This design was run with a modified .lib file in place of the original IHP SG13G2 PDK's. Gate delays, capacitances and power were changed (see the excerpt below), so these are not the results of the original IHP SG13G2. The PDK's .lef, .gds and wire RC files are unchanged.

File: config.mk
export PLATFORM = ihp-sg13g2
export DESIGN_NAME = step_pacer
export DESIGN_NICKNAME = d
export VERILOG_FILES = /design/src/rtl/step_pacer_pkg.sv /design/src/rtl/step_timer.sv /design/src/rtl/step_pacer.sv
export SDC_FILE = /design/constraint.sdc
export NUM_CORES = 1
export LEC_CHECK = 0
export ABC_AREA = 1
export BUFFER_PORTS_ARGS = -buffer_cell sg13g2_buf_2
export CAP_MARGIN = 25
export CORE_MARGIN = 20
export CORE_UTILIZATION = 62
export DETAILED_ROUTE_END_ITERATION = 7
export LIB_FILES = /design/modified/sg13g2_stdcell_typ_1p20V_25C.lib
export PLACE_DENSITY = 0.85
export SLEW_MARGIN = 20
export SYNTH_ARGS = -nofsm -noshare
export SYNTH_HDL_FRONTEND = slang
export SYNTH_HIERARCHICAL = 1
export SYNTH_SLANG_ARGS = --single-unit
File: constraint.sdc
create_clock -name clk -period 3.1 [get_ports clk]
set_input_delay 0.31 -clock clk [delete_from_list [all_inputs] [get_ports clk]]
set_output_delay 0.31 -clock clk [all_outputs]
set_load 0.01 [all_outputs]
File: src/rtl/step_pacer_pkg.sv
// Shared definitions for the step pacer: FSM state encoding.
package step_pacer_pkg;

    typedef enum logic [2:0] {
        ST_IDLE = 3'd0,
        ST_LOAD = 3'd1,
        ST_WAIT = 3'd2,
        ST_PACE = 3'd3,
        ST_DONE = 3'd4
    } state_e;

endpackage

File: src/rtl/step_timer.sv
// Loadable down-counter that sets the WAIT length of the step pacer.
module step_timer
    import step_pacer_pkg::*;
#(
    parameter int PER_W = 16
) (
    input  logic             clk,
    input  logic             rst,
    input  logic             load,
    input  logic [PER_W-1:0] load_val,
    input  logic             en,
    output logic             zero
);

    logic [PER_W-1:0] timer_q;
    logic [PER_W-1:0] timer_d;

    // Next timer value: load has priority, then count down and park at zero.
    always_comb begin
        timer_d = timer_q;
        if (load) begin
            timer_d = load_val;
        end else if (en && (timer_q != {PER_W{1'b0}})) begin
            timer_d = timer_q - {{(PER_W-1){1'b0}}, 1'b1};
        end else begin
            timer_d = timer_q;
        end
    end

    // Timer register.
    always_ff @(posedge clk or posedge rst) begin
        if (rst) begin
            timer_q <= {PER_W{1'b0}};
        end else begin
            timer_q <= timer_d;
        end
    end

    assign zero = (timer_q == {PER_W{1'b0}});

endmodule

File: src/rtl/step_pacer.sv
// Step-pulse generator: latches period/count on start, then emits paced step pulses.
module step_pacer
    import step_pacer_pkg::*;
#(
    parameter int PER_W = 16,
    parameter int CNT_W = 16
) (
    input  logic             clk,
    input  logic             rst,
    input  logic             start,
    input  logic             stop,
    input  logic [PER_W-1:0] period,
    input  logic [CNT_W-1:0] steps,
    output logic             step,
    output logic             timer_reload,
    output logic             busy,
    output logic             done,
    output logic [CNT_W-1:0] step_cnt
);

    state_e           state_q, state_d;
    logic [PER_W-1:0] period_q, period_d;
    logic [CNT_W-1:0] steps_q, steps_d;
    logic [CNT_W-1:0] step_cnt_q, step_cnt_d;
    logic [CNT_W-1:0] cnt_inc_s;
    logic             timer_zero_s;

    assign cnt_inc_s = step_cnt_q + {{(CNT_W-1){1'b0}}, 1'b1};

    step_timer #(
        .PER_W (PER_W)
    ) u_timer (
        .clk      (clk),
        .rst      (rst),
        .load     (state_q == ST_LOAD),
        .load_val (period_q),
        .en       (state_q == ST_WAIT),
        .zero     (timer_zero_s)
    );

    // Next-state logic: start overrides stop, stop overrides normal sequencing.
    always_comb begin
        state_d    = state_q;
        period_d   = period_q;
        steps_d    = steps_q;
        step_cnt_d = step_cnt_q;
        if (start) begin
            state_d    = ST_LOAD;
            period_d   = period;
            steps_d    = steps;
            step_cnt_d = {CNT_W{1'b0}};
        end else if (stop && (state_q != ST_IDLE)) begin
            state_d = ST_IDLE;
        end else begin
            case (state_q)
                ST_IDLE: state_d = ST_IDLE;
                ST_LOAD: state_d = ST_WAIT;
                ST_WAIT: begin
                    if (timer_zero_s) begin
                        state_d = ST_PACE;
                    end else begin
                        state_d = ST_WAIT;
                    end
                end
                ST_PACE: begin
                    // steps_q == 0 runs forever; the counter simply wraps.
                    step_cnt_d = cnt_inc_s;
                    if ((steps_q != {CNT_W{1'b0}}) && (cnt_inc_s == steps_q)) begin
                        state_d = ST_DONE;
                    end else begin
                        state_d = ST_LOAD;
                    end
                end
                ST_DONE: state_d = ST_IDLE;
                default: state_d = ST_IDLE;
            endcase
        end
    end

    // State, latch and counter registers.
    always_ff @(posedge clk or posedge rst) begin
        if (rst) begin
            state_q    <= ST_IDLE;
            period_q   <= {PER_W{1'b0}};
            steps_q    <= {CNT_W{1'b0}};
            step_cnt_q <= {CNT_W{1'b0}};
        end else begin
            state_q    <= state_d;
            period_q   <= period_d;
            steps_q    <= steps_d;
            step_cnt_q <= step_cnt_d;
        end
    end

    assign step         = (state_q == ST_PACE);
    assign timer_reload = (state_q == ST_LOAD);
    assign busy         = (state_q == ST_LOAD) || (state_q == ST_WAIT) || (state_q == ST_PACE);
    assign done         = (state_q == ST_DONE);
    assign step_cnt     = step_cnt_q;

endmodule

File: ihp-sg13g2_excerpts/config.mk
# Some lines of ihp-sg13g2/config.mk
# The design's config.mk overrides what is set with ?=.
export DONT_USE_CELLS += \
sg13g2_lgcp_1 \
sg13g2_sighold \
sg13g2_slgcp_1 \
sg13g2_dfrbp_2
export IO_PLACER_V ?= Metal2
export IO_PLACER_H ?= Metal3
export MIN_ROUTING_LAYER    ?= Metal2
export MAX_ROUTING_LAYER    ?= Metal5
File: ihp-sg13g2_excerpts/tech.lef
# Some lines of ihp-sg13g2/lef/sg13g2_tech.lef
LAYER Metal1
  TYPE ROUTING ;
  DIRECTION HORIZONTAL ;
  PITCH 0.42 ;
  WIDTH 0.16 ;
END Metal1
LAYER Metal2
  TYPE ROUTING ;
  DIRECTION VERTICAL ;
  PITCH 0.48 ;
  WIDTH 0.20 ;
END Metal2
LAYER Metal3
  TYPE ROUTING ;
  DIRECTION HORIZONTAL ;
  PITCH 0.42 ;
  WIDTH 0.20 ;
END Metal3
LAYER Metal4
  TYPE ROUTING ;
  DIRECTION VERTICAL ;
  PITCH 0.48 ;
  WIDTH 0.20 ;
END Metal4
LAYER Metal5
  TYPE ROUTING ;
  DIRECTION HORIZONTAL ;
  PITCH 0.42 ;
  WIDTH 0.20 ;
END Metal5
# Some lines of ihp-sg13g2/lef/sg13g2_stdcell.lef
SITE CoreSite
  CLASS CORE ;
  SIZE 0.48 BY 3.78 ;
END CoreSite
File: ihp-sg13g2_excerpts/setRC.tcl
# Some lines of ihp-sg13g2/setRC.tcl
# kohm/um and pF/um, for estimates until the routed wires are extracted.
set_layer_rc -layer Metal2 -resistance 2.53519E-03 -capacitance 1.69121E-04
set_layer_rc -layer Metal3 -resistance 1.54329E-03 -capacitance 1.82832E-04
set_layer_rc -layer Metal4 -resistance 6.31424E-04 -capacitance 1.66454E-04
set_layer_rc -layer Metal5 -resistance 6.84051E-04 -capacitance 8.57431E-05
set_wire_rc -signal -resistance 2.07259E-03 -capacitance 1.73072E-04
set_wire_rc -clock -resistance 2.48603E-03 -capacitance 1.44812E-04
File: ihp-sg13g2_excerpts/modified/cells.lib
/* Modified .lib (not the original IHP SG13G2 values) */
/* An excerpt, not the whole library; the values are the modified ones that the flow read. It holds,
   for a selection of cell families, the type with the most instances after synthesis (run 1). Some
   cells of the worst setup path after synthesis (run 1) are included. Some of that path's arcs have
   their delay table, with only the index points near the path's slews and loads. Where several
   tables fit an arc's edges, the slowest sets its delay; tables that set no delay on this path are
   left out. Further tables are examples, with their first few index points only. Other cells,
   attributes and tables are omitted. */
/* /design/modified/sg13g2_stdcell_typ_1p20V_25C.lib (modified) */
library (sg13g2_stdcell_typ_1p20V_25C) {
  delay_model : table_lookup;
  capacitive_load_unit (1,pf);
  leakage_power_unit : "1pW";
  time_unit : "1ns";
  voltage_unit : "1V";
  input_threshold_pct_fall : 50;
  input_threshold_pct_rise : 50;
  nom_voltage : 1.2;
  output_threshold_pct_fall : 50;
  output_threshold_pct_rise : 50;
  slew_lower_threshold_pct_fall : 20;
  slew_lower_threshold_pct_rise : 20;
  slew_upper_threshold_pct_fall : 80;
  slew_upper_threshold_pct_rise : 80;
  power_lut_template (POWER_7x7ds1) {
    variable_1 : input_transition_time;
    variable_2 : total_output_net_capacitance;
  }
  lu_table_template (TIMING_DELAY_7x7ds1) {
    variable_1 : input_net_transition;
    variable_2 : total_output_net_capacitance;
  }
  power_lut_template (passive_POWER_7x1ds1) {
    variable_1 : input_transition_time;
  }
  cell (sg13g2_a21oi_1) {
    area : 9.072;
    cell_leakage_power : 78.9891;
    pin (Y) {
      direction : "output";
      function : "!((A1*A2)+B1)";
      timing () {
        related_pin : "A1";
        timing_sense : negative_unate;
        timing_type : combinational;
        cell_fall (TIMING_DELAY_7x7ds1) {
          index_1 ("0.0186, 0.0966");
          index_2 ("0.001, 0.0234, 0.039");
          values ( \
            "0.0260616, 0.0886228, 0.13088", \
            "0.0452975, 0.116349, 0.158988" \
          );
        }
      }
    }
    pin (A1) {
      direction : "input";
      capacitance : 0.0037674;
    }
    pin (A2) {
      direction : "input";
      capacitance : 0.00381186;
    }
    pin (B1) {
      direction : "input";
      capacitance : 0.00359786;
    }
  }
  cell (sg13g2_and3_1) {
    area : 12.7008;
    cell_leakage_power : 177.461;
    pin (X) {
      direction : "output";
      function : "(A*B*C)";
      timing () {
        related_pin : "A";
        timing_sense : positive_unate;
        timing_type : combinational;
        cell_rise (TIMING_DELAY_7x7ds1) {
          index_1 ("0.0186, 0.0966");
          index_2 ("0.001, 0.0234");
          values ( \
            "0.0854054, 0.157233", \
            "0.115615, 0.187927" \
          );
        }
      }
    }
    pin (A) {
      direction : "input";
      capacitance : 0.00286536;
    }
    pin (B) {
      direction : "input";
      capacitance : 0.00284128;
    }
    pin (C) {
      direction : "input";
      capacitance : 0.0028504;
    }
  }
  cell (sg13g2_buf_1) {
    area : 7.2576;
    cell_leakage_power : 108.111;
    pin (X) {
      direction : "output";
      function : "A";
      timing () {
        related_pin : "A";
        timing_sense : positive_unate;
        timing_type : combinational;
        cell_rise (TIMING_DELAY_7x7ds1) {
          index_1 ("0.0186, 0.0966");
          index_2 ("0.001, 0.0234, 0.039");
          values ( \
            "0.0372757, 0.0864863, 0.119168", \
            "0.0622307, 0.111921, 0.144656" \
          );
        }
      }
    }
    pin (A) {
      direction : "input";
      capacitance : 0.00212759;
    }
  }
  cell (sg13g2_dfrbpq_1) {
    area : 48.9888;
    cell_leakage_power : 719.828;
    pin (Q) {
      direction : "output";
      function : "IQ";
      timing () {
        related_pin : "CLK";
        timing_sense : non_unate;
        timing_type : rising_edge;
        cell_rise (TIMING_DELAY_7x7ds1) {
          index_1 ("0.0186, 0.0966");
          index_2 ("0.001, 0.0234, 0.039, 0.0648");
          values ( \
            "0.107855, 0.152874, 0.182762, 0.232352", \
            "0.133779, 0.179194, 0.209162, 0.258506" \
          );
        }
      }
    }
    pin (CLK) {
      direction : "input";
      capacitance : 0.00321283;
      internal_power () {
        rise_power (passive_POWER_7x1ds1) {
          index_1 ("0.0186, 0.0966, 0.174");
          values ( \
            "0.0169016, 0.0163106, 0.016351" \
          );
        }
      }
    }
    pin (D) {
      direction : "input";
      capacitance : 0.00164676;
    }
    pin (RESET_B) {
      direction : "input";
      capacitance : 0.00590053;
    }
    ff (IQ,IQN) {
      clear : "RESET_B'";
      clocked_on : "CLK";
      next_state : "D";
    }
  }
  cell (sg13g2_inv_1) {
    area : 5.4432;
    cell_leakage_power : 45.3623;
    pin (Y) {
      direction : "output";
      function : "!(A)";
      timing () {
        related_pin : "A";
        timing_sense : negative_unate;
        timing_type : combinational;
        cell_rise (TIMING_DELAY_7x7ds1) {
          index_1 ("0.0186, 0.0966");
          index_2 ("0.001, 0.0234");
          values ( \
            "0.0115162, 0.0475423", \
            "0.0223067, 0.0713322" \
          );
        }
      }
    }
    pin (A) {
      direction : "input";
      capacitance : 0.00381371;
    }
  }
  cell (sg13g2_mux2_1) {
    area : 18.144;
    cell_leakage_power : 330.094;
    pin (X) {
      direction : "output";
      function : "(!S*A0)+(S*A1)";
      timing () {
        related_pin : "A0";
        timing_sense : positive_unate;
        timing_type : combinational;
        cell_rise (TIMING_DELAY_7x7ds1) {
          index_1 ("0.0186, 0.0966, 0.174");
          index_2 ("0.001, 0.0234");
          values ( \
            "0.0583219, 0.110455", \
            "0.0845385, 0.136917", \
            "0.102379, 0.155416" \
          );
        }
      }
      internal_power () {
        related_pin : "S";
        rise_power (POWER_7x7ds1) {
          index_1 ("0.0186, 0.0966");
          index_2 ("0.001, 0.0234");
          values ( \
            "0.00989368, 0.0103085", \
            "0.00979412, 0.0101879" \
          );
        }
      }
    }
    pin (A0) {
      direction : "input";
      capacitance : 0.00333666;
    }
    pin (A1) {
      direction : "input";
      capacitance : 0.00346153;
    }
    pin (S) {
      direction : "input";
      capacitance : 0.00606037;
    }
  }
  cell (sg13g2_nand2_1) {
    area : 7.2576;
    cell_leakage_power : 108.869;
    pin (Y) {
      direction : "output";
      function : "!(A*B)";
    }
    pin (A) {
      direction : "input";
      capacitance : 0.00314566;
    }
    pin (B) {
      direction : "input";
      capacitance : 0.00324615;
    }
  }
  cell (sg13g2_nand2_2) {
    area : 10.8864;
    pin (Y) {
      direction : "output";
      function : "!(A*B)";
      timing () {
        related_pin : "A";
        timing_sense : negative_unate;
        timing_type : combinational;
        cell_fall (TIMING_DELAY_7x7ds1) {
          index_1 ("0.0186, 0.0966, 0.174");
          index_2 ("0.001, 0.0468");
          values ( \
            "0.0283142, 0.131057", \
            "0.0496375, 0.173283", \
            "0.0616686, 0.20996" \
          );
        }
      }
    }
    pin (A) {
      direction : "input";
      capacitance : 0.00609487;
    }
    pin (B) {
      direction : "input";
      capacitance : 0.00622731;
    }
  }
  cell (sg13g2_nor2_1) {
    area : 7.2576;
    cell_leakage_power : 115.264;
    pin (Y) {
      direction : "output";
      function : "!(A+B)";
      internal_power () {
        related_pin : "B";
        rise_power (POWER_7x7ds1) {
          index_1 ("0.0186, 0.0966");
          index_2 ("0.001, 0.0234, 0.039");
          values ( \
            "0.00291996, 0.00346611, 0.00346939", \
            "0.00281092, 0.003135, 0.00318143" \
          );
        }
      }
    }
    pin (A) {
      direction : "input";
      capacitance : 0.00297987;
    }
    pin (B) {
      direction : "input";
      capacitance : 0.00286068;
    }
  }
  cell (sg13g2_nor2b_1) {
    area : 9.072;
    pin (Y) {
      direction : "output";
      function : "!(A+!B_N)";
      timing () {
        related_pin : "A";
        timing_sense : negative_unate;
        timing_type : combinational;
        cell_rise (TIMING_DELAY_7x7ds1) {
          index_1 ("0.0186, 0.0966, 0.174");
          index_2 ("0.001, 0.0234, 0.039");
          values ( \
            "0.0264915, 0.126066, 0.193692", \
            "0.0436906, 0.15252, 0.220232", \
            "0.0529622, 0.177602, 0.246382" \
          );
        }
      }
    }
    pin (A) {
      direction : "input";
      capacitance : 0.00286501;
    }
    pin (B_N) {
      direction : "input";
      capacitance : 0.00222061;
    }
  }
  cell (sg13g2_o21ai_1) {
    area : 9.072;
    cell_leakage_power : 148.169;
    pin (Y) {
      direction : "output";
      function : "!((A1+A2)*B1)";
      timing () {
        related_pin : "A2";
        timing_sense : negative_unate;
        timing_type : combinational;
        cell_fall (TIMING_DELAY_7x7ds1) {
          index_1 ("0.0186, 0.0966, 0.174");
          index_2 ("0.001, 0.0234");
          values ( \
            "0.0239867, 0.0815405", \
            "0.038165, 0.102932", \
            "0.0459155, 0.120568" \
          );
        }
      }
    }
    pin (A1) {
      direction : "input";
      capacitance : 0.00401214;
    }
    pin (A2) {
      direction : "input";
      capacitance : 0.00397531;
    }
    pin (B1) {
      direction : "input";
      capacitance : 0.00381946;
    }
  }
  cell (sg13g2_or2_1) {
    area : 9.072;
    cell_leakage_power : 133.278;
    pin (X) {
      direction : "output";
      function : "(A+B)";
      timing () {
        related_pin : "A";
        timing_sense : positive_unate;
        timing_type : combinational;
        cell_rise (TIMING_DELAY_7x7ds1) {
          index_1 ("0.0186, 0.0966, 0.174");
          index_2 ("0.001, 0.0234, 0.039");
          values ( \
            "0.0394567, 0.0856387, 0.116042", \
            "0.0654713, 0.11202, 0.14246", \
            "0.0822479, 0.129405, 0.159816" \
          );
        }
      }
    }
    pin (A) {
      direction : "input";
      capacitance : 0.00286375;
    }
    pin (B) {
      direction : "input";
      capacitance : 0.00266466;
    }
  }
  cell (sg13g2_xnor2_1) {
    area : 14.5152;
    cell_leakage_power : 134.389;
    pin (Y) {
      direction : "output";
      function : "!(A^B)";
      timing () {
        related_pin : "B";
        timing_sense : positive_unate;
        timing_type : combinational;
        when : "A";
        cell_rise (TIMING_DELAY_7x7ds1) {
          index_1 ("0.0966, 0.174");
          index_2 ("0.001, 0.0234, 0.039");
          values ( \
            "0.0662185, 0.111317, 0.139833", \
            "0.0803081, 0.125997, 0.154649" \
          );
        }
      }
      timing () {
        related_pin : "B";
        timing_sense : non_unate;
        timing_type : combinational;
        cell_rise (TIMING_DELAY_7x7ds1) {
          index_1 ("0.0966, 0.174, 0.3294");
          index_2 ("0.001, 0.0234");
          values ( \
            "0.0497898, 0.142707", \
            "0.0615035, 0.165328", \
            "0.0773573, 0.204929" \
          );
        }
      }
    }
    pin (A) {
      direction : "input";
      capacitance : 0.00719589;
    }
    pin (B) {
      direction : "input";
      capacitance : 0.00651304;
    }
  }
}
# results with the modified .lib
; Word level (Yosys, flattened, before mapping)
; Cells that the tools add are included.
[op_classes]
muxes = 10
n_reduce_logical = 12
add_sub_neg = 2
eq_ne = 6
[op_table]
columns = op, n
row1 = $mux W16, 5
row2 = $reduce_bool A16 Y1, 2
row3 = $add A16 B1 Y16 const B, 1
row4 = $eq A16 B16 Y1, 1
row5 = $logic_not A16 Y1, 1
row6 = $sub A16 B1 Y16 const B, 1
row7 = $mux W3, 3
row8 = $pmux W3 S3, 1
row9 = $eq A3 B2 Y1 const B, 2
row10 = $reduce_bool A2 Y1, 2
row11 = $eq A3 B1 Y1 const B, 1
row12 = $eq A3 B3 Y1 const B, 1
row13 = $logic_and A1 B1 Y1, 3
row14 = $reduce_bool A3 Y1, 1
row15 = $logic_or A1 B1 Y1, 2
row16 = $ne A2 B2 Y1 const B, 1
row17 = $reduce_and A2 Y1, 1
row18 = $mux W1, 1
[totals]
ff_bits = 67
input_bits = 36

; Longest topological paths before layout
; Gate-level depths: netlist (run 1).
[logic_depth]
word_depth = 7
mapped_depth = 15
mapped_depth_nobuf = 15

; Hierarchy
; The synthesis (run 1) kept the hierarchy.
[by_module_without_submodules]
columns = module, area_each_um2, n_inst, cells_each, seq_area_each_um2
row1 = step_pacer, 4741.0, 1, 273, 2498.4
row2 = step_timer, 1955.9, 1, 147, 783.8

; Least setup slack after synthesis (run 1)
; No wires, ideal clock.
[synth_timing]
kind = flip-flop to flip-flop
start = register step_cnt_q[0], in the netlist step_cnt[0]
end = register state_q[0]
synth_period_minus_slack_ns = 1.317
t_arrival_ns = 1.235
path_stages_with_launch = 13
required_ns = 3.019
slack_ns = 1.783
setup_ns = 0.081
path_cell_list = dfrbpq_1 nand2_2 nor4_2 nand3_1 nor4_2 xnor2_1 xnor2_1 nand2_2 nor3_2 nor2b_1 a21oi_1 nor2b_1 o21ai_1
[synth_via]
elab_chain_len = 7
[synth_rtl]
columns = item, line_no
row1 = "start, declared", step_pacer.sv:24  ; logic [CNT_W-1:0] step_cnt_q, step_cnt_d;
row2 = "start signal, assigned", step_pacer.sv:86  ; step_cnt_q <= {CNT_W{1'b0}};
row3 = "start signal, assigned", step_pacer.sv:91  ; step_cnt_q <= step_cnt_d;
row4 = $add A16 B1 Y16, step_pacer.sv:28  ; assign cnt_inc_s = step_cnt_q + {{(CNT_W-1){1'b0}}, 1'b1};
row5 = $eq A16 B16 Y1, step_pacer.sv:68  ; if ((steps_q != {CNT_W{1'b0}}) && (cnt_inc_s == steps_q)) begin
row6 = $logic_and A1 B1 Y1, step_pacer.sv:68
row7 = $mux W3, step_pacer.sv:68
row8 = $pmux W3 S3, step_pacer.sv:55  ; case (state_q)
row9 = $mux W3, step_pacer.sv:52  ; end else if (stop && (state_q != ST_IDLE)) begin
row10 = $mux W3, step_pacer.sv:47  ; if (start) begin
row11 = named net state_d[0], step_pacer.sv:21  ; state_e state_q, state_d;
row12 = "end signal, assigned", step_pacer.sv:88  ; state_q <= state_d;
row13 = "end, declared", step_pacer.sv:21
; The timed path passes the listed nets, and every way through them passes these cells.
; A chain may end at the register's enable or synchronous reset.

; Final worst setup path (run 1)
; Same ends and word-level chain as after synthesis.

; Use of the excerpt's cells after synthesis (run 1)
[synth_cell_usage]
columns = cell, n, area_um2
row1 = dfrbpq_1, 67, 3282.2
row2 = inv_1, 55, 299.4
row3 = nor2_1, 49, 355.6
row4 = o21ai_1, 35, 317.5
row5 = nand2_1, 25, 181.4
row6 = xnor2_1, 24, 348.4
row7 = mux2_1, 22, 399.2
row8 = nor2b_1, 22, 199.6
row9 = a21oi_1, 18, 163.3
row10 = buf_1, 12, 87.1
row11 = nand2_2, 7, 76.2
row12 = and3_1, 1, 12.7
row13 = or2_1, 1, 9.1
row14 = types not in the excerpt (15), 82, 965.2
row15 = total, 420, 6696.9

; Worst setup path after synthesis (run 1), arc by arc
; No wires, ideal clock.
[synth_launch]
kind = flip-flop to flip-flop
launch_clock_arrival_ns = 0.0000
[synth_arcs]
columns = cell, arc, edge_in_out, input_slew_ns, output_load_pF, arc_delay_ns, t_out_ns
row1 = dfrbpq_1, CLK->Q, rise->rise, 0.0000, 0.0378, 0.1741, 0.1741
row2 = nand2_2, A->Y, rise->fall, 0.1108, 0.0182, 0.1001, 0.2742
row3 = nor4_2, D->Y, fall->rise, 0.0807, 0.0159, 0.1293, 0.4035
row4 = nand3_1, A->Y, rise->fall, 0.1476, 0.0155, 0.1873, 0.5908
row5 = nor4_2, D->Y, fall->rise, 0.1666, 0.0135, 0.1357, 0.7265
row6 = xnor2_1, B->Y, rise->rise, 0.1404, 0.0164, 0.1244, 0.8509
row7 = xnor2_1, B->Y, rise->rise, 0.1154, 0.0065, 0.0807, 0.9316
row8 = nand2_2, B->Y, rise->fall, 0.0641, 0.0057, 0.0596, 0.9913
row9 = nor3_2, A->Y, fall->rise, 0.0429, 0.0022, 0.0624, 1.0537
row10 = nor2b_1, B_N->Y, rise->rise, 0.0402, 0.0037, 0.0729, 1.1266
row11 = a21oi_1, A1->Y, rise->fall, 0.0386, 0.0028, 0.0362, 1.1628
row12 = nor2b_1, A->Y, fall->rise, 0.0275, 0.0042, 0.0428, 1.2056
row13 = o21ai_1, A2->Y, rise->fall, 0.0413, 0.0017, 0.0299, 1.2354
[synth_path_end]
t_arrival_ns = 1.2354
required_ns = 3.0186
slack_ns = 1.7831

# results with the modified .lib
==> Implementation_results.wiki, run 1 <==
{| class="wikitable"
! Metric !! Value
|-
| Result of the run || finished, violations left
|-
| Violations in the final reports || max-fanout violations
|-
| DR DRC count || 0
|-
| First drt pass iteration count || 4
|-
| Portion of total power attributed to combinational logic || a little under 9%
|-
| Number of clock sinks seen by CTS || between 60 and 70
|-
| Synth Cell Area || between 0.006 and 0.007 sq mm
|-
| FF-to-FF path depth || 13
|-
| Type of element launching the critical path || register
|-
| Share of synthesized area occupied by flip-flops and latches || between 40% and 50%
|-
| Pin slew with the least headroom to its limit || between 0.2 and 0.25 ns
|-
| Unique masters post-synth || 28
|-
| # fillers || between 400 and 500
|-
| Number of failing setup endpoints in the final timing report || 0
|-
| Total of max-cap violations || 0
|-
| Vias in the first global route || between 3,000 and 4,000
|-
| Leakage Power || ~240 nW
|-
| Num rows || 26
|-
| Maximum operating frequency || between 0.6 and 0.7 GHz
|-
| Number of resized instances in the post-cts repair step || 0
|-
| Source-to-sink clock delay at the later pin of the worst-skew pair || approximately 0.24 ns
|-
| Final layout net count || approximately 550
|-
| Initial standard-cell utilization of the core || 65.7%
|-
| Pin count of the biggest net entering global routing || 17
|-
| Synthesis-to-finish area growth || 17.8%
|-
| Clock Tree Buf Depth || 2
|-
| Setup TNS || 0 ns
|-
| Die area || around 0.021 sq mm
|-
| Initial antenna violation count || 0
|-
| Switching part of the total power || approximately 16%
|-
| Boundary Pins || 56
|-
| Cell Area, Placed || about 0.0073 sq mm
|-
| Root Buffer || sg13g2_buf_4
|-
| Total internal power || 0.00262 W
|-
| Synth Warn # || 4
|-
| Proportion of power drawn by the clock network || between 20% and 30%
|-
| Antenna diode count || 0
|-
| Final RePlAce weighted congestion || approximately 0.51
|-
| Endpoint arrival time on the critical path || 1.79 ns
|-
| Wire length of the first global-routing pass || 20,400 um
|-
| Required time at the endpoint of the critical path || ~3.3 ns
|-
| Total number of tap cells || 0
|-
| Count of buffers inserted at the top-level ports || 55
|-
| Post-CTS clock slew at the launch and capture registers of the worst setup and hold paths || about 0.030 ns
|-
| Count of final hold-check violations || 0
|-
| Worst min-delay path class || in2reg
|-
| Post-synthesis cell count || 420
|-
| Count of hold-fix buffers inserted at cts || 0
|-
| Areal power density over the cells || around 400 mW/mm^2
|-
| Switching power summed over all nets || around 0.00048 W
|-
| Total number of vias || approximately 3,200
|-
| Number of nets with antenna violations after detailed routing || 0
|-
| #FFs+latches synth || 67
|-
| Die Span Y || around 140 um
|-
| Area of the core || slightly above 0.01 sq mm
|-
| Critical-path maximum fanout || 6
|-
| Synth Area per Inst || about 16 sq um
|-
| Period Utilization, post-route || around 53%
|-
| Fin worst setup slack || about 1.5 ns
|-
| Unrepaired setup endpoints after global routing || no
|-
| Fin cells || around 520
|-
| Remaining Overflow, GRT || 0
|-
| Post-route cell area || 0.00789 sq mm
|-
| DR vias/cell || between 6 and 7
|-
| Worst setup timing slack at the placement stage || roughly 1.6 ns
|-
| Worst IR drop on VDD || approximately 3.3 mV
|-
| DIE WIDTH || between 100 and 150 um
|-
| Total placed cells including tap cells || 491
|-
| Level count of the clock H-tree || 4
|-
| Postcts setup bufs || 0
|-
| Top library cells by usage in the layout, fill and taps aside || sg13g2_dfrbpq_1, sg13g2_inv_1, sg13g2_buf_2
|-
| Clock tree from TritonCTS || built
|-
| Half-perimeter wire length after detailed placement || 9620 um
|-
| Max Transition Viols Final || 0
|-
| Fraction of final layout cells with drive strength greater than 1 || between 20% and 30%
|-
| Detailed-route wire length || 12,800 um
|-
| Most common cell after layout, fill and taps aside || sg13g2_dfrbpq_1
|-
| Syn_nets || ~460
|-
| Number of max-fanout violations in the final report || 1
|-
| DR WL/cell || roughly 25 um
|-
| Number of buffers created by CTS || 17
|-
| Setup crit end kind || register
|-
| Min-Delay Path Depth || 3
|-
| Worst-case clock skew || 0.00450 ns
|-
| Share of the core filled with cells in the final layout || between 70% and 80%
|-
| Worst setup path class || reg2reg
|-
| Final period demand of the worst path || roughly 1.6 ns
|-
| Flop pwr share || between 60% and 70%
|-
| Worst slew slack as a fraction of its limit || 90.8%
|-
| Total GRT Usage || under 10%
|-
| DRC marker count from the first detailed-route iteration || 168
|}
==> state kept, by name, indices dropped and copies added, names as in the netlist <==
name and cells:
period_q 16, state_q 3, u_timer/timer_q 16, steps_q 16
step_cnt 16
==> Yosys cell counts, drive strengths merged <==
master | n | area [sq um]
or2 | 1 | 9.07
inv | 55 | 299
a22oi | 1 | 10.8
nand2 | 32 | 258
nand3 | 3 | 27.2
a21o | 14 | 178
nor3 | 29 | 285
nand2b | 8 | 72.6
and3 | 1 | 12.7
nor4 | 14 | 229
dfrbpq | 67 | 3280
xnor2 | 24 | 348
buf | 13 | 96.2
a21oi | 19 | 178
mux2 | 22 | 399
nand4 | 1 | 10.9
nand3b | 2 | 25.4
o21ai | 35 | 318
and2 | 1 | 9.07
nor2b | 22 | 200
xor2 | 5 | 72.6
nor2 | 51 | 377
==> metal layers <==
| metal | vias to the layer above | GRT usage [%] | wire, um |
|---|---|---|---|
| Metal5 | - | 0 | 0 |
| Metal1 | 1631 | - | - |
| Metal4 | 0 | 0 | 394 |
| Metal3 | 76 | 13.9 | 5790 |
| Metal2 | 1471 | 23.1 | 6640 |
==> kinds of logic (layout without fill, tap and decap cells) <==
family	count (synthesis)	after routing	synth area share (%)
flops	67	67	49.0
buf+inv	68	169	5.91
mux	22	22	5.96
xor+xnor	29	29	6.29
compound gates	69	69	10.2
simple gates	165	165	22.6
==> critical path, stage by stage (launching register included) <==
cell and delay, ns:
sg13g2_dfrbpq_1 0.19, sg13g2_nand2_2 0.12, sg13g2_nor4_2 0.17, sg13g2_nand2_2 0.12, sg13g2_nor4_2 0.18, sg13g2_nand2_2 0.12
sg13g2_nor4_2 0.17, sg13g2_xnor2_1 0.15, sg13g2_xnor2_1 0.11, sg13g2_o21ai_1 0.04, sg13g2_nor2b_1 0.05, sg13g2_a21oi_1 0.04
sg13g2_nor2b_1 0.05, sg13g2_o21ai_1 0.04
==> path summary, 6_finish.rpt <==
check,from,to,slack (ns)
min reg2reg,steps_q[4]$_DFFE_PP0P_,steps_q[4]$_DFFE_PP0P_,0.21
max in group asynchronous,rst,step_cnt[12]$_DFFE_PP0P_,2.27
min,steps[10],steps_q[10]$_DFFE_PP0P_,0.20
min in group asynchronous,rst,u_timer/timer_q[2]$_DFFE_PP0P_,0.22
max reg2reg,step_cnt[0]$_DFFE_PP0P_,state_q[0]$_DFF_PP0_,1.47
max,step_cnt[0]$_DFFE_PP0P_,state_q[0]$_DFF_PP0_,1.47
==> final cells by class <==
cell class	instances	area, sq um	area share, %
Inverter	55	299	3.79
Multi-Input combinational cell	285	3020	38.3
Timing Repair Buffer	84	709	8.99
Sequential cell	67	3280	41.6
Clock buffer	30	581	7.36
==> per-stage QoR <==
step	hold WS (ns)	power, W
floorplan	0.184	0.00222
global placement	0.195	0.00229
detailed placement	0.200	0.00230
CTS	0.187	0.00311
global route	0.175	0.00318
finish	0.196	0.00310
==> power groups by stage <==
stage / clock, W / sequential [W] / combinational (W)
after detailed placement: 0 / 0.00203 / 0.000273
after floorplan: 0 / 0.00201 / 0.000209
final: 0.000806 / 0.00202 / 0.000278
after global placement: 0 / 0.00202 / 0.000266
after global routing: 0.000845 / 0.00203 / 0.000303
after CTS: 0.000813 / 0.00202 / 0.000277
No activity file was read; power rests on OpenSTA's default activity.
==> inputs of run 2 (changes only) <==
- ABC_AREA: 1 -> 0
- CORE_UTILIZATION: 62 -> 52
- PLACE_DENSITY: 0.85 -> 0.76
- clock period: 3.1 -> 1.3 ns (I/O delays scaled with it)
# results with the modified .lib
==> Implementation_results.wiki, run 2 <==
{| class="wikitable"
! Metric !! Value
|-
| Share of the core filled with cells in the final layout || 63.3% (-14 points)
|-
| Metal2 routed wirelength after detailed routing || 6970 um (+4.9%)
|-
| Worst setup path class || reg2reg
|-
| Setup crit end kind || register
|-
| Number of resized instances in the post-cts repair step || 0 (unchanged)
|-
| #FFs+latches synth || 67 (unchanged)
|-
| DR WL Metal4 || 233 um (-41%)
|-
| Top library cells by usage in the layout, fill and taps aside || sg13g2_dfrbpq_1, sg13g2_buf_2, sg13g2_mux2_1
|-
| Number of buffers created by CTS || 17 (unchanged)
|-
| # fillers || 635 (+53%)
|-
| Clock Tree Buf Depth || 2 (unchanged)
|-
| Post-synthesis cell count || 370 (-12%)
|-
| Synthesis-to-finish area growth || 17.0%
|-
| Max Transition Viols Final || 0 (unchanged)
|-
| Critical-path maximum fanout || 8 (+2)
|-
| Unrepaired setup endpoints after global routing || no
|-
| Worst Hold Slack || 0.0190 ns (-0.177 ns)
|-
| Initial standard-cell utilization of the core || 54.1% (-12 points)
|-
| Pin slew with the least headroom to its limit || 0.359 ns (+0.129 ns)
|-
| DRC marker count from the first detailed-route iteration || 175 (+4.2%)
|-
| Count of buffers inserted at the top-level ports || 55 (unchanged)
|-
| Share of synthesized area occupied by flip-flops and latches || 48.9% (-0.12 points)
|-
| Die area || 0.0236 sq mm (+14%)
|-
| Total length of routed Metal3 wires || 5030 um (-13%)
|-
| Worst min-delay path class || in2reg
|-
| DIE WIDTH || 154 um (+6.7%)
|-
| Source-to-sink clock delay at the later pin of the worst-skew pair || 0.24 ns (about the same)
|-
| Unique masters post-synth || 34 (+21%)
|-
| Wire length of the first global-routing pass || 19,500 um (-4.2%)
|-
| Result of the run || finished, violations left
|-
| Setup TNS || 0 ns (unchanged)
|-
| Number of max-fanout violations in the final report || 1 (unchanged)
|-
| Level count of the clock H-tree || 4 (unchanged)
|-
| Initial antenna violation count || 0 (unchanged)
|-
| Number of failing setup endpoints in the final timing report || 0 (unchanged)
|-
| Areal power density over the cells || 897 mW/mm^2 (+130%)
|-
| Leakage Power || 389 nW (+64%)
|-
| PnR Total Power || 0.00704 W (+130%)
|-
| Clock tree from TritonCTS || built
|-
| Maximum operating frequency || 0.899 GHz (+46%)
|-
| Antenna diode count || 0 (unchanged)
|-
| Worst setup timing slack at the placement stage || 0.197 ns (-1.37 ns)
|-
| Vias in the first global route || 2,932 (-9.4%)
|-
| Synth Area per Inst || 18.1 sq um (+14%)
|-
| Top area cells in the synthesized netlist || sg13g2_dfrbpq_1, sg13g2_mux2_1, sg13g2_xnor2_1
|-
| Count of final hold-check violations || 0 (unchanged)
|-
| Syn_nets || 406 (-11%)
|-
| DR DRC count || 0 (unchanged)
|-
| Dominant cell by count in the synthesized netlist || sg13g2_dfrbpq_1
|-
| Num rows || 29 (+12%)
|-
| Area of the core || 0.0124 sq mm (+22%)
|-
| Boundary Pins || 56 (unchanged)
|-
| Remaining Overflow, GRT || 0 (unchanged)
|-
| Number of clock sinks seen by CTS || 67 (unchanged)
|-
| Required time at the endpoint of the critical path || 1.45 ns (-1.81 ns)
|-
| Worst-case clock skew || 0.00583 ns (+0.00133 ns)
|-
| DR vias/cell || 6.10 (about the same)
|-
| Synth Warn # || 4 (unchanged)
|-
| Worst IR drop on VDD || 9.12 mV (+180%)
|-
| Detailed-route wire length || 12,200 um (-4.6%)
|-
| Area fraction of the dominant cell type after synthesis || 48.9% (-0.12 points)
|-
| Fraction of final layout cells with drive strength greater than 1 || 20.4% (+0.23 points)
|-
| Endpoint arrival time on the critical path || 1.27 ns (-0.52 ns)
|-
| Synth cell count leaders || sg13g2_dfrbpq_1, sg13g2_mux2_1, sg13g2_nor2_1
|-
| Synth Cell Area || 0.00671 sq mm (+0.24%)
|-
| Biggest area consumer among synthesized cells || sg13g2_dfrbpq_1
|-
| Final layout net count || 496 (-9.2%)
|-
| Total GRT Usage || 7.35% (-1.6 points)
|-
| Die Span Y || 154 um (+6.7%)
|-
| Post-CTS clock slew at the launch and capture registers of the worst setup and hold paths || 0.02 ns (about the same)
|-
| Pin count of the biggest net entering global routing || 17 (unchanged)
|-
| Worst slew slack as a fraction of its limit || 85.7% (-5.1 points)
|-
| DR WL/cell || 26.0 um (+5.6%)
|-
| Total number of tap cells || 0 (unchanged)
|-
| Violations in the final reports || max-fanout violations
|-
| Fin worst setup slack || 0.187 ns (-1.28 ns)
|-
| Half-perimeter wire length after detailed placement || 9480 um (-1.5%)
|-
| Postcts setup bufs || 0 (unchanged)
|-
| Final RePlAce weighted congestion || 0.515 (+1.6%)
|-
| Type of element launching the critical path || register
|-
| Total number of vias || 2,875 (-9.5%)
|-
| Root Buffer || sg13g2_buf_4
|-
| Final period demand of the worst path || 1.11 ns (-0.515 ns)
|-
| Most common cell after layout, fill and taps aside || sg13g2_dfrbpq_1
|-
| Dominant synthesized flop cell || sg13g2_dfrbpq_1
|-
| Number of nets with antenna violations after detailed routing || 0 (unchanged)
|-
| Total of max-cap violations || 0 (unchanged)
|-
| First drt pass iteration count || 4 (unchanged)
|-
| Period Utilization, post-route || 85.6% (+33 points)
|}
run 2: per-layer routing:
layer | vias up | GRT usage (%) | share of wire [%]
Metal5 | - | 0 | 0
Metal4 | 0 | 0.175 | 1.9
Metal3 | 47 | 10.5 | 41
Metal2 | 1298 | 19.8 | 57
Metal1 | 1530 | - | -
run 2: kinds of logic after synthesis:
group	synth area share, %
xor gates and xnor gates	8.22
muxes	10.5
AOI/OAI and AO/OA	5.48
DFF	48.9
and+or+nand+nor	22.2
buffers and inverters	4.68
run 2: timing repair:
action,in CTS,in global routing
hold endpoints to repair,1,4
setup endpoints to repair,0,0
hold buffers,1,4
run 2: layout make-up:
class                   count  area [sq um]  share of cell area [%]
flip-flops and latches     67          3280                    41.8
inverters                  11          59.9                   0.762
repair buffers             92           815                    10.4
multi-input cells         271          3120                    39.7
clock buffers              30           581                    7.39
run 2: power breakdown:
group | switching [W] | internal [W]
logic | 0.000213 | 0.000255
clock network | 0.000629 | 0.00127
registers | 0.000117 | 0.00456
run 2: final timing paths:
path / from / endpoint / slack (ns) / cells after the start
worst min-delay path: start / step_cnt[6]$_DFFE_PP0P_ / 0.02 / 2
worst max register to register: step_cnt[9]$_DFFE_PP0P_ / state_q[2]$_DFF_PP0_ / 0.19 / 6
worst max-delay path: step_cnt[9]$_DFFE_PP0P_ / state_q[2]$_DFF_PP0_ / 0.19 / 6
min in group asynchronous: rst / u_timer/timer_q[15]$_DFFE_PP0P_ / 0.09 / 2
worst min register to register: state_q[2]$_DFF_PP0_ / state_q[1]$_DFF_PP0_ / 0.20 / 1
max in group asynchronous: rst / steps_q[9]$_DFFE_PP0P_ / 0.85 / 4
run 2: per-stage QoR:
step                      instance area [sq um]  instances
after floorplan                            6710        370
after global placement                     7190        436
after detailed placement                   7190        436
after CTS                                  7790        467
after global routing                       7850        471
final                                      7850        471
run 2: worst max-delay path, stage by stage, from the launching register on:
cell,delay (ns)
sg13g2_dfrbpq_1,0.18
sg13g2_and4_1,0.18
sg13g2_and4_1,0.23
sg13g2_and4_1,0.18
sg13g2_nor4_2,0.04
sg13g2_nor3_2,0.07
sg13g2_and4_1,0.15
